$ cat src/rtl/trip_controller.sv
// trip_controller: registered drive/computer-power sequencer.
// Debounces overheat, enforces cooldown, holds for refuel.
module trip_controller #(
   parameter int DEBOUNCE    = 3,
   parameter int COOL_CYCLES = 8
) (
   input  logic       clk,
   input  logic       rst,
   input  logic       start_trip,
   input  logic       cpu_overheated,
   input  logic       arrived,
   input  logic       gas_tank_empty,
   input  logic       refuel_done,
   output logic       keep_driving,
   output logic       shut_off_computer,
   output logic [2:0] state,
   output logic [3:0] fuel_stops
);

   typedef enum logic [2:0] {
      IDLE     = 3'd0,
      DRIVE    = 3'd1,
      REFUEL   = 3'd2,
      COOLDOWN = 3'd3,
      DONE     = 3'd4
   } state_t;

   // Last count value before the streak completes; comparing
   // against it avoids ever holding the full parameter value.
   localparam logic [3:0] HOT_LAST  = 4'(DEBOUNCE - 1);
   localparam logic [7:0] COOL_LAST = 8'(COOL_CYCLES - 1);

   state_t     st;
   logic [3:0] hot_cnt;
   logic [7:0] cool_cnt;
   logic       hot_done;
   logic       cool_done;
   logic [3:0] stops_inc;

   // Streak-completion and saturating fuel-stop increment.
   always_comb begin
      hot_done  = cpu_overheated && (hot_cnt == HOT_LAST);
      cool_done = !cpu_overheated && (cool_cnt == COOL_LAST);
      stops_inc = (fuel_stops == 4'hF) ? fuel_stops
                                       : fuel_stops + 4'd1;
   end

   assign state = st;

   // State machine with counters and outputs registered together,
   // so outputs always match the state they were decoded for.
   always_ff @(posedge clk) begin
      if (rst) begin
         st                <= IDLE;
         keep_driving      <= 1'b0;
         shut_off_computer <= 1'b0;
         fuel_stops        <= 4'd0;
         hot_cnt           <= 4'd0;
         cool_cnt          <= 8'd0;
      end else begin
         case (st)
            IDLE: begin
               hot_cnt  <= 4'd0;
               cool_cnt <= 8'd0;
               if (start_trip) begin
                  st                <= DRIVE;
                  keep_driving      <= 1'b1;
                  shut_off_computer <= 1'b0;
                  fuel_stops        <= 4'd0;
               end
            end

            DRIVE: begin
               cool_cnt <= 8'd0;
               if (arrived) begin
                  st                <= DONE;
                  keep_driving      <= 1'b0;
                  shut_off_computer <= 1'b1;
                  hot_cnt           <= 4'd0;
               end else if (gas_tank_empty) begin
                  st                <= REFUEL;
                  keep_driving      <= 1'b0;
                  shut_off_computer <= 1'b0;
                  fuel_stops        <= stops_inc;
                  hot_cnt           <= 4'd0;
               end else if (hot_done) begin
                  st                <= COOLDOWN;
                  keep_driving      <= 1'b1;
                  shut_off_computer <= 1'b1;
                  hot_cnt           <= 4'd0;
               end else if (cpu_overheated) begin
                  hot_cnt <= hot_cnt + 4'd1;
               end else begin
                  hot_cnt <= 4'd0;
               end
            end

            COOLDOWN: begin
               hot_cnt <= 4'd0;
               if (arrived) begin
                  st                <= DONE;
                  keep_driving      <= 1'b0;
                  shut_off_computer <= 1'b1;
                  cool_cnt          <= 8'd0;
               end else if (gas_tank_empty) begin
                  st                <= REFUEL;
                  keep_driving      <= 1'b0;
                  shut_off_computer <= 1'b0;
                  fuel_stops        <= stops_inc;
                  cool_cnt          <= 8'd0;
               end else if (cool_done) begin
                  st                <= DRIVE;
                  keep_driving      <= 1'b1;
                  shut_off_computer <= 1'b0;
                  cool_cnt          <= 8'd0;
               end else if (cpu_overheated) begin
                  cool_cnt <= 8'd0;
               end else begin
                  cool_cnt <= cool_cnt + 8'd1;
               end
            end

            REFUEL: begin
               hot_cnt  <= 4'd0;
               cool_cnt <= 8'd0;
               if (refuel_done) begin
                  st                <= DRIVE;
                  keep_driving      <= 1'b1;
                  shut_off_computer <= 1'b0;
               end
            end

            DONE: begin
               hot_cnt  <= 4'd0;
               cool_cnt <= 8'd0;
               if (start_trip) begin
                  st                <= DRIVE;
                  keep_driving      <= 1'b1;
                  shut_off_computer <= 1'b0;
                  fuel_stops        <= 4'd0;
               end
            end

            default: begin
               st                <= IDLE;
               keep_driving      <= 1'b0;
               shut_off_computer <= 1'b0;
               hot_cnt           <= 4'd0;
               cool_cnt          <= 8'd0;
            end
         endcase
      end
   end

endmodule

$ cat config.mk
export PLATFORM = ihp-sg13g2
export DESIGN_NAME = trip_controller
export DESIGN_NICKNAME = d
export VERILOG_FILES = /design/src/rtl/trip_controller.sv
export SDC_FILE = /design/constraint.sdc
export NUM_CORES = 1
export LEC_CHECK = 0
export BUFFER_PORTS_ARGS = -buffer_cell sg13g2_buf_1
export CORE_AREA = 18 18 81 84
export DETAILED_ROUTE_END_ITERATION = 7
export DIE_AREA = 0 0 99 102
export GPL_ROUTABILITY_DRIVEN = 0
export HOLD_SLACK_MARGIN = 0.15
export PLACE_DENSITY = 0.68
export SYNTH_ARGS = -nofsm -noshare
export SYNTH_HDL_FRONTEND = slang
export SYNTH_SLANG_ARGS = --single-unit
$ cat constraint.sdc
create_clock -name clk -period 1.41 [get_ports clk]
set_clock_uncertainty 0.15 [all_clocks]
set_input_delay 0.2115 -clock clk [delete_from_list [all_inputs] [get_ports clk]]
set_output_delay 0.2115 -clock clk [all_outputs]
set_load 0.05 [all_outputs]
---- After elaboration in Yosys (flattened, before gate mapping) ----
Cells that the tools add are included.
word-level totals
  flip-flop bits (word level) ............. 21
  bits of input ports ..................... 7
  output and inout bits ................... 9
  word-level logic and storage cells ...... 67
operators by class
  $add $sub $neg .......................... 3
  eq/ne operators ......................... 14
  multiplexer cells ....................... 30
  bitwise operators ....................... 3
  reductions and logical operators ........ 11
operators by type and width
  operator               count
  $mux W3                8
  $mux W4                4
  $mux W1                14
  $pmux W3 S4            1
  $reduce_or A6 Y1       2
  $add A4 B1 Y4 const B  2
  $add A8 B1 Y8 const B  1
  $eq A8 B3 Y1 const B   1
  $ne A4 B4 Y1 const B   2
  $pmux W1 S4            2
  $pmux W4 S2            1
  $eq A3 B2 Y1 const B   2
  $ne A2 B2 Y1 const B   3
  $reduce_and A5 Y1      1
  $eq A4 B2 Y1 const B   1
  $eq A4 B4 Y1 const B   1
  $ne A2 B1 Y1 const B   2
  $reduce_and A4 Y1      1
  $reduce_or A2 Y1       2
  $eq A3 B1 Y1 const B   1
  $eq A3 B3 Y1 const B   1
  $logic_not A3 Y1       1
  $not A1 Y1             3
  $logic_and A1 B1 Y1    2
  other kinds (2)        2

---- Longest topological paths before layout ----
Gate-level depths: netlist (run 1).
  word-level depth ........................ 6
  mapped depth ............................ 5
  gate-level depth less buffers ........... 5

---- Least setup slack after synthesis (run 1) ----
OpenSTA, ideal clock, no wires.
  path type ............................... reg2reg
  from .................................... register st[0], in the netlist state[0]
  to ...................................... register cool_cnt[5]
  library setup time ...................... 0.121 ns
  arrival ................................. 0.934 ns
  setup slack ............................. 0.205 ns
  cell stages (with the launch flop) ...... 6
  path buffers ............................ 1
  path through ............................ dfrbpq_1 > nand2b_2 > nor4_2 > nand4_1 > buf_2 > nor2_1
between the ends
  cells in the longest elaborated chain, start to end .. 3
ends and longest elaborated chain
  what                               line  RTL
  from (decl)                        33    state_t st;
  from (signal assigned)             54    st <= IDLE;
  from (signal assigned)             66    st <= DRIVE;
  from (signal assigned)             76    st <= DONE;
  $eq A3 B2 Y1                       61    case (st)
  $not A1 Y1 (no source line)        n/a
  $reduce_or A6 Y1 (no source line)  n/a
  to (signal assigned)               119   cool_cnt <= cool_cnt + 8'd1;
  to (decl)                          35    logic [7:0] cool_cnt;
No other way between the ends.
A chain may end at the register's enable or synchronous reset.

---- Worst setup path after layout (run 1) ----
  from .................................... input port cpu_overheated
  to ...................................... register shut_off_computer
between the ends
  cells in the longest elaborated chain, start to end .. 4
ends and longest elaborated chain
  what                                  line  RTL
  from (decl)                           10    input logic cpu_overheated,
  $logic_not A1 Y1                      43    cool_done = !cpu_overheated && (cool_cnt == COOL_LAST);
  $logic_and A1 B1 Y1                   43
  $ne A4 B4 Y1 (no source line)         n/a
  $reduce_and A4 Y1 (no source line) *  n/a
  to (signal assigned)                  56    shut_off_computer <= 1'b0;
  to (signal assigned)                  68    shut_off_computer <= 1'b0;
  to (signal assigned)                  78    shut_off_computer <= 1'b1;
  to (decl)                             15    output logic shut_off_computer,
Mark *: on every way between the ends. The rest lies on a longest branch, timed or not.

==> run_summary.xml, run 1 <==
<?xml version="1.0" encoding="UTF-8"?>
<metrics>
  <group name="yosys">
    <metric name="post_synth_main_area_contributors" unit="">dfrbpq_1, nor2_1, xor2_1, nand4_1, a21oi_1</metric>
    <metric name="number_of_distinct_library_cell_variants_in_the_gate_level_netlist_after_synthesis" unit="">31</metric>
    <metric name="post-synth-top-area-fraction" unit="%">51.4</metric>
    <metric name="post_synth.cell_area_avg" unit="sq um">16.7</metric>
    <metric name="yosys_register_bits" unit="">20</metric>
    <metric name="synth_cells" unit="">114</metric>
    <metric name="mappedNetlistArea" unit="sq um">1910</metric>
    <metric name="synthDominantAreaCellType" unit="">dfrbpq_1</metric>
    <metric name="sequential_element_share_of_the_synthesized_area" unit="%">51.4</metric>
    <metric name="ys_warn_count" unit="">1</metric>
  </group>
  <group name="drt">
    <metric name="routed-wl-metal3" unit="mm">1.21</metric>
    <metric name="vias_after_detailed_routing" unit="">836</metric>
    <metric name="drt-wirelength-per-cell" unit="um">18.0</metric>
    <metric name="detailed_routing_wirelength_on_metal2" unit="mm">1.53</metric>
    <metric name="drtIter0Drc" unit="">35</metric>
    <metric name="vias_per_cell" unit="">5.39</metric>
    <metric name="metal4_length" unit="um">48</metric>
    <metric name="postRouteAntennaNets" unit="">0</metric>
    <metric name="drt_drc_violations_left" unit="">0</metric>
    <metric name="first_pass_iters" unit="">4</metric>
    <metric name="finalWirelength" unit="mm">2.79</metric>
  </group>
  <group name="die">
    <metric name="fp.coreArea" unit="sq um">4010</metric>
    <metric name="fp.dieW" unit="um">99</metric>
    <metric name="chipHeight" unit="um">102</metric>
    <metric name="initial_utilization" unit="%">47.6</metric>
    <metric name="tapcell_cnt" unit="">0</metric>
    <metric name="floorplan.rows" unit="">17</metric>
    <metric name="design.die.area" unit="sq um">10100</metric>
    <metric name="ioPinCount" unit="">16</metric>
  </group>
  <group name="cts">
    <metric name="clock_tree.root_cell" unit="">buf_2</metric>
    <metric name="numCtsBuffers" unit="">5</metric>
    <metric name="cts_tree" unit="">built</metric>
    <metric name="clock-sinks" unit="">20</metric>
    <metric name="postCtsResizedCells" unit="">0</metric>
    <metric name="worst_setup_hold_path_clk_slew" unit="ns">0.06</metric>
    <metric name="ctsLongestPathBuffers" unit="">2</metric>
    <metric name="clock_latency" unit="ns">0.19</metric>
    <metric name="cts-hold-fix-buffers" unit="">3</metric>
    <metric name="cts-htree-levels" unit="">2</metric>
    <metric name="cts_setup_buffers" unit="">0</metric>
  </group>
  <group name="grt">
    <metric name="gr-usage-all-layers" unit="%">4.34</metric>
    <metric name="globalRouteOverflowTotal" unit="">0</metric>
    <metric name="first_pass_grt_wire_length" unit="mm">4.78</metric>
    <metric name="grt_max_degree" unit="">9</metric>
    <metric name="antenna_found_initial" unit="">0</metric>
    <metric name="grt_pass1_vias" unit="">850</metric>
  </group>
  <group name="critical_path">
    <metric name="start_kind" unit="">input port</metric>
    <metric name="timing.critical_path.fanout_max" unit="">4</metric>
    <metric name="path_class" unit="">input port to register</metric>
    <metric name="wp_data_arrival" unit="ns">1.26</metric>
    <metric name="timing.critical_path.to_type" unit="">register</metric>
    <metric name="cp.required" unit="ns">1.34</metric>
    <metric name="path_cells" unit="">dlygate4sd3_1 -&gt; buf_1 -&gt; nand2b_1 -&gt; nor4_1 -&gt; nor4_1 -&gt; a21oi_2 -&gt; mux2_1</metric>
    <metric name="slowest_delay" unit="ns">0.35</metric>
    <metric name="timing.critical_path.slowest_stage_cell" unit="">dlygate4sd3_1</metric>
    <metric name="critical-path-top-cell-by-count" unit="">nor4_1</metric>
  </group>
  <group name="job">
    <metric name="maxCapViolations" unit="">0</metric>
  </group>
  <group name="status">
    <metric name="outcome" unit="">finished clean</metric>
  </group>
  <group name="sta">
    <metric name="final_cycle_utilization_of_the_critical_path" unit="%">94.5</metric>
    <metric name="maxSlewHeadroom" unit="%">91.1</metric>
    <metric name="max_clock_freq" unit="MHz">751</metric>
    <metric name="timing.final.crit_period" unit="ns">1.33</metric>
    <metric name="worst_slew_pin_slew" unit="ns">0.223</metric>
    <metric name="final.setup.tns" unit="ns">0</metric>
    <metric name="pins_over_their_fanout_limit" unit="">0</metric>
    <metric name="rsz0062_at_grt" unit="">no</metric>
    <metric name="timing.hold.ws" unit="ns">0.153</metric>
    <metric name="slew_violations" unit="">0</metric>
    <metric name="hold_viol" unit="">0</metric>
    <metric name="setup_viol" unit="">0</metric>
  </group>
  <group name="power">
    <metric name="power.ir.vdd_worst" unit="mV">3.35</metric>
    <metric name="pwr_density" unit="nW/um^2">466</metric>
    <metric name="cellLeakagePower" unit="nW">115</metric>
  </group>
  <group name="layout">
    <metric name="layout_overhead_on_the_synthesized_area" unit="%">17.3</metric>
    <metric name="fin_nets" unit="">164</metric>
    <metric name="fill_cells" unit="">240</metric>
    <metric name="num_antenna_cells" unit="">0</metric>
    <metric name="final_core_utilization" unit="%">55.8</metric>
    <metric name="fraction_of_final_layout_cells_sized_beyond_drive_strength_1" unit="%">7.74</metric>
  </group>
  <group name="placement">
    <metric name="dp.final_hpwl" unit="mm">2.14</metric>
    <metric name="port_buffers" unit="">15</metric>
  </group>
  <group name="hold_path">
    <metric name="worst_hold_path_type" unit="">register to register</metric>
  </group>
</metrics>
-- registers in the layout, summed over array words and instances, names as in the netlist --
name	cells
shut_off_computer	1
state	3
fuel_stops	4
cool_cnt	8
hot_cnt	4
-- placed cells by master (no fill, tap or decap), types with 2 or more instances in the layout --
cell type / netlist / final
nand3_1: 4 / 4
nor2_1: 19 / 19
dlygate4sd3_1: 0 / 3
inv_1: 9 / 9
nand4_1: 6 / 6
buf_1: 1 / 17
o21ai_1: 5 / 5
or2_1: 3 / 3
dfrbpq_1: 20 / 20
nand2b_1: 4 / 4
nor4_1: 2 / 2
xor2_1: 6 / 6
nand2_1: 3 / 3
mux2_1: 2 / 2
tiehi: 1 / 20
nor3_1: 2 / 2
nor4_2: 2 / 2
buf_2: 2 / 5
xnor2_1: 3 / 3
a22oi_1: 2 / 2
a21oi_1: 7 / 7
-- stage by stage --
stage          instance area [sq um]  worst slack (ns)  total power, mW  instances
2_1_floorplan                   2040             0.205            0.849        133
3_3_place_gp                    2140             0.211            0.868        147
3_5_place_dp                    2140             0.197            0.869        147
4_1_cts                         2240            0.0860             1.05        155
5_1_grt                         2240           0.00141             1.09        155
6_report                        2240            0.0780             1.04        155
-- synth_stat cells, drive strengths merged --
cell	count
nor3	3
nor4	4
tiehi	1
nor2	20
nand3	4
a21o	1
nand2b	5
a21oi	8
xor2	6
or3	1
and3	2
xnor2	3
nand2	3
dfrbpq	20
buf	3
nand4	6
a22oi	2
o21ai	5
inv	9
or2	3
a221oi	1
mux2	2
and2	1
nor2b	1
-- routing by layer --
metal | vias up | share of wire [%] | track usage [%]
Metal5 | - | 0 | 0
Metal4 | 0 | 1.7 | 0
Metal3 | 9 | 44 | 6.61
Metal2 | 361 | 55 | 11.2
Metal1 | 466 | - | -
-- worst paths after layout --
path / start / endpoint / slack, ns / depth (start not counted)
hold reg to reg: hot_cnt[0] / hot_cnt[0] / 0.15 / 1
hold / removal: hot_cnt[0] / hot_cnt[0] / 0.15 / 1
setup reg to reg: state[2] / cool_cnt[3] / 0.20 / 5
setup / recovery: cpu_overheated / shut_off_computer / 0.08 / 7
-- cells by family (layout without fill, tap and decap cells) --
logic type	Yosys count	count (layout)	synth area share, %
buf+inv	12	34	3.90
other cells	1	20	0.381
flops	20	20	51.4
xor+xnor	9	9	6.85
mux	2	2	1.90
simple gates	53	53	26.5
compound gates	17	17	9.04
-- worst max-delay path: cells and delay by family --
kind / cells / cell delay (ns)
buffers and inverters: 2 / 0.45
muxes: 1 / 0.17
AOI/OAI and AO/OA: 1 / 0.09
and+or+nand+nor: 3 / 0.33
-- report_power, final --
group	internal [mW]	switching, mW
Combinational	0.0259	0.0556
Sequential	0.773	0.00749
Clock	0.0705	0.110
-- final cells by class --
class | count | area, sq um | share of cell area (%)
timing repair buffer | 20 | 172 | 7.70
inverter | 9 | 49.0 | 2.19
tie | 20 | 145 | 6.49
multi-input combinational | 81 | 846 | 37.8
sequential | 20 | 980 | 43.8
clock buffer | 5 | 45.4 | 2.03
Note: power is estimated with default switching activity, not from simulation.
==> run 2: changes to the inputs <==
BUFFER_PORTS_ARGS = -buffer_cell sg13g2_buf_2   (was -buffer_cell sg13g2_buf_1)
==> run 2 against run 1 <==
Compared with the run above:
- fmax fell by 1.3%
- final cell count rose by 1.3%
- critical path depth did not move
- first-iteration DRC count rose by 110%
==> run_summary.xml, run 2 (synthesis results as in run 1) <==
<?xml version="1.0" encoding="UTF-8"?>
<metrics>
  <group name="die">
    <metric name="initial_utilization" unit="%">47.6</metric>
    <metric name="ioPinCount" unit="">16</metric>
    <metric name="fp.coreArea" unit="sq um">4010</metric>
    <metric name="chipHeight" unit="um">102</metric>
    <metric name="floorplan.rows" unit="">17</metric>
    <metric name="fp.dieW" unit="um">99</metric>
    <metric name="design.die.area" unit="sq um">10100</metric>
    <metric name="tapcell_cnt" unit="">0</metric>
  </group>
  <group name="hold_path">
    <metric name="worst_hold_path_type" unit="">register to register</metric>
  </group>
  <group name="critical_path">
    <metric name="timing.critical_path.to_type" unit="">register</metric>
    <metric name="path_class" unit="">input port to register</metric>
    <metric name="regToRegStartpoint" unit="">state[0]</metric>
    <metric name="reg2regPathDepth" unit="">5</metric>
    <metric name="critical_path.startpoint" unit="">arrived</metric>
    <metric name="r2r-end" unit="">cool_cnt[5]</metric>
    <metric name="timing.critical_path.to" unit="">fuel_stops[3]</metric>
    <metric name="wp_data_arrival" unit="ns">1.24</metric>
    <metric name="start_kind" unit="">input port</metric>
    <metric name="timing.critical_path.fanout_max" unit="">7</metric>
    <metric name="cp.required" unit="ns">1.30</metric>
    <metric name="regToRegSetupSlack" unit="ns">0.18</metric>
  </group>
  <group name="cts">
    <metric name="worst_setup_hold_path_clk_slew" unit="ns">0.06</metric>
    <metric name="clock-sinks" unit="">20</metric>
    <metric name="numCtsBuffers" unit="">5</metric>
    <metric name="cts_setup_buffers" unit="">0</metric>
    <metric name="cts_tree" unit="">built</metric>
    <metric name="clock_tree.root_cell" unit="">buf_2</metric>
    <metric name="clock_latency" unit="ns">0.19</metric>
    <metric name="cts-htree-levels" unit="">2</metric>
    <metric name="ctsLongestPathBuffers" unit="">2</metric>
  </group>
  <group name="grt">
    <metric name="gr-usage-all-layers" unit="%">4.71</metric>
    <metric name="antenna_found_initial" unit="">0</metric>
    <metric name="globalRouteOverflowTotal" unit="">0</metric>
    <metric name="first_pass_grt_wire_length" unit="mm">5.13</metric>
    <metric name="grt_max_degree" unit="">9</metric>
    <metric name="grt_pass1_vias" unit="">858</metric>
  </group>
  <group name="sta">
    <metric name="worst_slew_pin_slew" unit="ns">0.223</metric>
    <metric name="slew_violations" unit="">0</metric>
    <metric name="pins_over_their_fanout_limit" unit="">0</metric>
    <metric name="final.setup.tns" unit="ns">0</metric>
    <metric name="final_cycle_utilization_of_the_critical_path" unit="%">95.7</metric>
    <metric name="hold_viol" unit="">0</metric>
    <metric name="timing.final.crit_period" unit="ns">1.35</metric>
    <metric name="max_clock_freq" unit="MHz">741</metric>
    <metric name="maxSlewHeadroom" unit="%">91.1</metric>
    <metric name="rsz0062_at_grt" unit="">no</metric>
    <metric name="setup_viol" unit="">0</metric>
  </group>
  <group name="layout">
    <metric name="fin_nets" unit="">166</metric>
    <metric name="leading_cell_types_in_the_layout_fill_and_taps_excluded" unit="">buf_2, dfrbpq_1, tiehi</metric>
    <metric name="top_flop_regs" unit="">cool_cnt (8), fuel_stops (4), hot_cnt (4)</metric>
    <metric name="largest-register" unit="">cool_cnt</metric>
    <metric name="max_reg_flops" unit="">8</metric>
    <metric name="fill_cells" unit="">231</metric>
    <metric name="fraction_of_final_layout_cells_sized_beyond_drive_strength_1" unit="%">17.8</metric>
    <metric name="num_antenna_cells" unit="">0</metric>
    <metric name="layout_overhead_on_the_synthesized_area" unit="%">20.8</metric>
  </group>
  <group name="drt">
    <metric name="vias_per_cell" unit="">5.41</metric>
    <metric name="vias_after_detailed_routing" unit="">850</metric>
    <metric name="drt_drc_violations_left" unit="">0</metric>
    <metric name="postRouteAntennaNets" unit="">0</metric>
    <metric name="drtIter0Drc" unit="">73</metric>
    <metric name="drt-wirelength-per-cell" unit="um">19.7</metric>
    <metric name="first_pass_iters" unit="">4</metric>
    <metric name="finalWirelength" unit="mm">3.09</metric>
  </group>
  <group name="power">
    <metric name="power.ir.vdd_worst" unit="mV">4.26</metric>
    <metric name="pwr_density" unit="nW/um^2">461</metric>
    <metric name="cellLeakagePower" unit="nW">114</metric>
    <metric name="design_power_total" unit="mW">1.06</metric>
  </group>
  <group name="job">
    <metric name="maxCapViolations" unit="">0</metric>
  </group>
  <group name="status">
    <metric name="outcome" unit="">finished clean</metric>
  </group>
  <group name="placement">
    <metric name="port_buffers" unit="">15</metric>
    <metric name="dp.final_hpwl" unit="mm">2.32</metric>
  </group>
</metrics>
==> run 2: changes by cell type in the layout (fill, tap and decap cells not counted), sizes merged <==
cell         before  now
dlygate4sd3       3    5
==> run 2: worst max-delay path, cell delays in order <==
cell           delay [ns]
dlygate4sd3_1        0.36
buf_4                0.10
nor2_1               0.06
a22oi_1              0.13
nor2_1               0.09
nand4_1              0.10
a221oi_1             0.18
==> run 2: worst min path at each step <==
stage | end | cells after the start | from
floorplan | cool_cnt[0] | 1 | cool_cnt[0]
global placement | hot_cnt[0] | 1 | hot_cnt[0]
detailed placement | hot_cnt[0] | 1 | hot_cnt[0]
CTS | hot_cnt[0] | 1 | hot_cnt[0]
global route | cool_cnt[0] | 1 | cool_cnt[0]
finish | hot_cnt[0] | 1 | hot_cnt[0]
==> run 2: report_power, final <==
group	internal [mW]	switching (mW)
combinational	0.0337	0.0572
sequential	0.772	0.00750
clock	0.0707	0.120
total	0.877	0.185
==> run 2: layer usage <==
| layer | part of all wire (%) | GRT usage (%) | wire [um] | vias up |
|---|---|---|---|---|
| Metal2 | 56 | 12.8 | 1730 | 367 |
| Metal1 | - | - | - | 469 |
| Metal4 | 2.3 | 0 | 71 | 3 |
| Metal5 | 0.68 | 0 | 21 | - |
| Metal3 | 41 | 6.69 | 1260 | 11 |
==> run 2: repair_timing <==
| item | CTS | global route |
|---|---|---|
| resized for setup | 0 | 2 |
| endpoints found under the hold margin | 10 | 0 |
| endpoints found under the setup margin | 0 | 8 |
| hold buffers | 5 | 0 |
==> run 2: cell type report <==
class	count	area [sq um]	share of cell area, %
flip-flops and latches	20	980	42.5
multi-input cells	81	846	36.7
inverters	9	49.0	2.13
repair buffers	22	240	10.4
tie cells	20	145	6.30
clock buffers	5	45.4	1.97
==> run 2: through the flow <==
step	instance area [sq um]	util (%)	setup WS, ns	hold WS, ns	std cells
2_1_floorplan	2040	-	0.205	0.117	133
3_3_place_gp	2170	54.1	0.234	0.140	147
3_5_place_dp	2170	54.1	0.188	0.145	147
4_1_cts	2300	57.3	0.0378	0.161	157
5_1_grt	2300	57.5	0.00915	0.195	157
6_report	2300	57.5	0.0610	0.155	157
==> run 3: changes to the inputs <==
PLACE_DENSITY = 0.71   (was 0.68)
==> run 3 against run 2 <==
Compared with the run above:
- via count decreased by 0.94%
- die area is the same
- sequential share of layout area hardly changed
- wire length is 5.4% lower
- non-clock buffer count stayed put
- sequential cell count is the same
==> run_summary.xml, run 3 (synthesis results as in run 1) <==
<?xml version="1.0" encoding="UTF-8"?>
<metrics>
  <group name="critical_path">
    <metric name="cp.required" unit="ns">1.32</metric>
    <metric name="timing.critical_path.to_type" unit="">register</metric>
    <metric name="timing.critical_path.slowest_stage_cell" unit="">dlygate4sd3_1</metric>
    <metric name="path_cells" unit="">dlygate4sd3_1 -&gt; buf_2 -&gt; nor4_2 -&gt; nand4_1 -&gt; buf_1 -&gt; nor2_1</metric>
    <metric name="worstPathBufferInverterCount" unit="">3</metric>
    <metric name="timing.critical_path.fanout_max" unit="">8</metric>
    <metric name="wp_data_arrival" unit="ns">1.26</metric>
    <metric name="worst_path_dominant_cell_family" unit="">buffers and inverters</metric>
    <metric name="path_class" unit="">input port to register</metric>
    <metric name="slowest_delay" unit="ns">0.36</metric>
    <metric name="start_kind" unit="">input port</metric>
  </group>
  <group name="drt">
    <metric name="vias_after_detailed_routing" unit="">842</metric>
    <metric name="first_pass_iters" unit="">4</metric>
    <metric name="drt_drc_violations_left" unit="">0</metric>
    <metric name="drtIter0Drc" unit="">58</metric>
    <metric name="vias_per_cell" unit="">5.36</metric>
    <metric name="finalWirelength" unit="mm">2.92</metric>
    <metric name="postRouteAntennaNets" unit="">0</metric>
    <metric name="drt-wirelength-per-cell" unit="um">18.6</metric>
  </group>
  <group name="placement">
    <metric name="dp.final_hpwl" unit="mm">2.21</metric>
    <metric name="port_buffers" unit="">15</metric>
    <metric name="number_of_instances_in_the_placed_design" unit="">147</metric>
  </group>
  <group name="die">
    <metric name="floorplan.rows" unit="">17</metric>
    <metric name="initial_utilization" unit="%">47.6</metric>
    <metric name="tapcell_cnt" unit="">0</metric>
    <metric name="chipHeight" unit="um">102</metric>
    <metric name="fp.coreArea" unit="sq um">4010</metric>
    <metric name="ioPinCount" unit="">16</metric>
    <metric name="design.die.area" unit="sq um">10100</metric>
    <metric name="fp.dieW" unit="um">99</metric>
  </group>
  <group name="cts">
    <metric name="ctsLongestPathBuffers" unit="">2</metric>
    <metric name="worst_setup_hold_path_clk_slew" unit="ns">0.05</metric>
    <metric name="numCtsBuffers" unit="">5</metric>
    <metric name="clock_latency" unit="ns">0.20</metric>
    <metric name="clock-sinks" unit="">20</metric>
    <metric name="clock_tree.root_cell" unit="">buf_2</metric>
    <metric name="cts_tree" unit="">built</metric>
    <metric name="cts-htree-levels" unit="">2</metric>
  </group>
  <group name="sta">
    <metric name="setup_viol" unit="">0</metric>
    <metric name="timing.final.crit_period" unit="ns">1.34</metric>
    <metric name="worst_slew_pin_slew" unit="ns">0.211</metric>
    <metric name="rsz0062_at_grt" unit="">no</metric>
    <metric name="hold_viol" unit="">0</metric>
    <metric name="maxSlewHeadroom" unit="%">91.6</metric>
    <metric name="final.setup.tns" unit="ns">0</metric>
    <metric name="pins_over_their_fanout_limit" unit="">0</metric>
    <metric name="max_clock_freq" unit="MHz">744</metric>
    <metric name="slew_violations" unit="">0</metric>
    <metric name="final_cycle_utilization_of_the_critical_path" unit="%">95.3</metric>
  </group>
  <group name="layout">
    <metric name="fill_cells" unit="">207</metric>
    <metric name="num_antenna_cells" unit="">0</metric>
    <metric name="leading_cell_types_in_the_layout_fill_and_taps_excluded" unit="">dfrbpq_1, tiehi, nor2_1, buf_2, inv_1</metric>
    <metric name="largest-register" unit="">cool_cnt</metric>
    <metric name="fin_nets" unit="">166</metric>
    <metric name="final_core_utilization" unit="%">57.4</metric>
    <metric name="layout.area.seq" unit="sq um">980</metric>
    <metric name="top_flop_regs" unit="">cool_cnt (8), fuel_stops (4), hot_cnt (4)</metric>
    <metric name="max_reg_flops" unit="">8</metric>
    <metric name="multi_input_comb_area" unit="sq um">846</metric>
    <metric name="final_cell_count_no_fill" unit="">157</metric>
    <metric name="fraction_of_final_layout_cells_sized_beyond_drive_strength_1" unit="%">17.2</metric>
    <metric name="layout_overhead_on_the_synthesized_area" unit="%">20.7</metric>
  </group>
  <group name="grt">
    <metric name="gr-usage-all-layers" unit="%">4.36</metric>
    <metric name="grt_max_degree" unit="">9</metric>
    <metric name="grt_pass1_vias" unit="">834</metric>
    <metric name="first_pass_grt_wire_length" unit="mm">4.80</metric>
    <metric name="globalRouteOverflowTotal" unit="">0</metric>
    <metric name="antenna_found_initial" unit="">0</metric>
  </group>
  <group name="power">
    <metric name="pwr_density" unit="nW/um^2">460</metric>
    <metric name="cellLeakagePower" unit="nW">119</metric>
    <metric name="power.ir.vdd_worst" unit="mV">2.23</metric>
  </group>
  <group name="status">
    <metric name="outcome" unit="">finished clean</metric>
  </group>
  <group name="job">
    <metric name="maxCapViolations" unit="">0</metric>
  </group>
  <group name="hold_path">
    <metric name="worst_hold_path_type" unit="">register to register</metric>
  </group>
</metrics>
run 3: report_power, final:
part	switching (mW)	internal, mW
clock network	0.118	0.0706
registers	0.00749	0.773
logic	0.0562	0.0337
run 3: worst paths after layout:
check | from | end | slack [ns] | cells past startpoint
max | gas_tank_empty | cool_cnt[7] | 0.07 | 6
min | cool_cnt[0] | cool_cnt[0] | 0.15 | 1
max reg2reg | state[0] | cool_cnt[7] | 0.18 | 5
min reg2reg | cool_cnt[0] | cool_cnt[0] | 0.15 | 1
run 3: final cells by class:
type,instances,area share [%]
sequential,20,42.6
multi-input combinational,81,36.7
timing repair buffer,22,10.3
tie,20,6.30
inverter,9,2.13
clock buffer,5,1.97
run 3: metal layers:
layer   global-route usage, %  wire (um)  vias to the layer above
Metal1                      -          -                      473
Metal2                   10.9       1560                      352
Metal3                   6.69       1280                       17
Metal4                  0.329         75                        0
Metal5                      0          0                        -
run 3: worst register-to-register path: stages (launching register included):
cell and delay, ns:
dfrbpq_1 0.27, nand2b_2 0.13, nor4_2 0.14, nand4_1 0.13
buf_1 0.18, nor2_1 0.10
run 3: repair_timing:
item / CTS / global route
gates resized for setup: 0 / 1
hold endpoints to repair: 9 / 0
hold buffers: 5 / 0
setup buffers: 0 / 0
setup endpoints to repair: 0 / 3
run 3: metrics by stage:
| step | hold slack (ns) | power (mW) | instance area [sq um] | setup WS [ns] |
|---|---|---|---|---|
| after floorplan | 0.117 | 0.849 | 2040 | 0.205 |
| after global placement | 0.133 | 0.872 | 2170 | 0.247 |
| after detailed placement | 0.142 | 0.873 | 2170 | 0.207 |
| after CTS | 0.157 | 1.06 | 2300 | 0.0473 |
| after global routing | 0.179 | 1.09 | 2300 | 0.0169 |
| final | 0.152 | 1.06 | 2300 | 0.0658 |
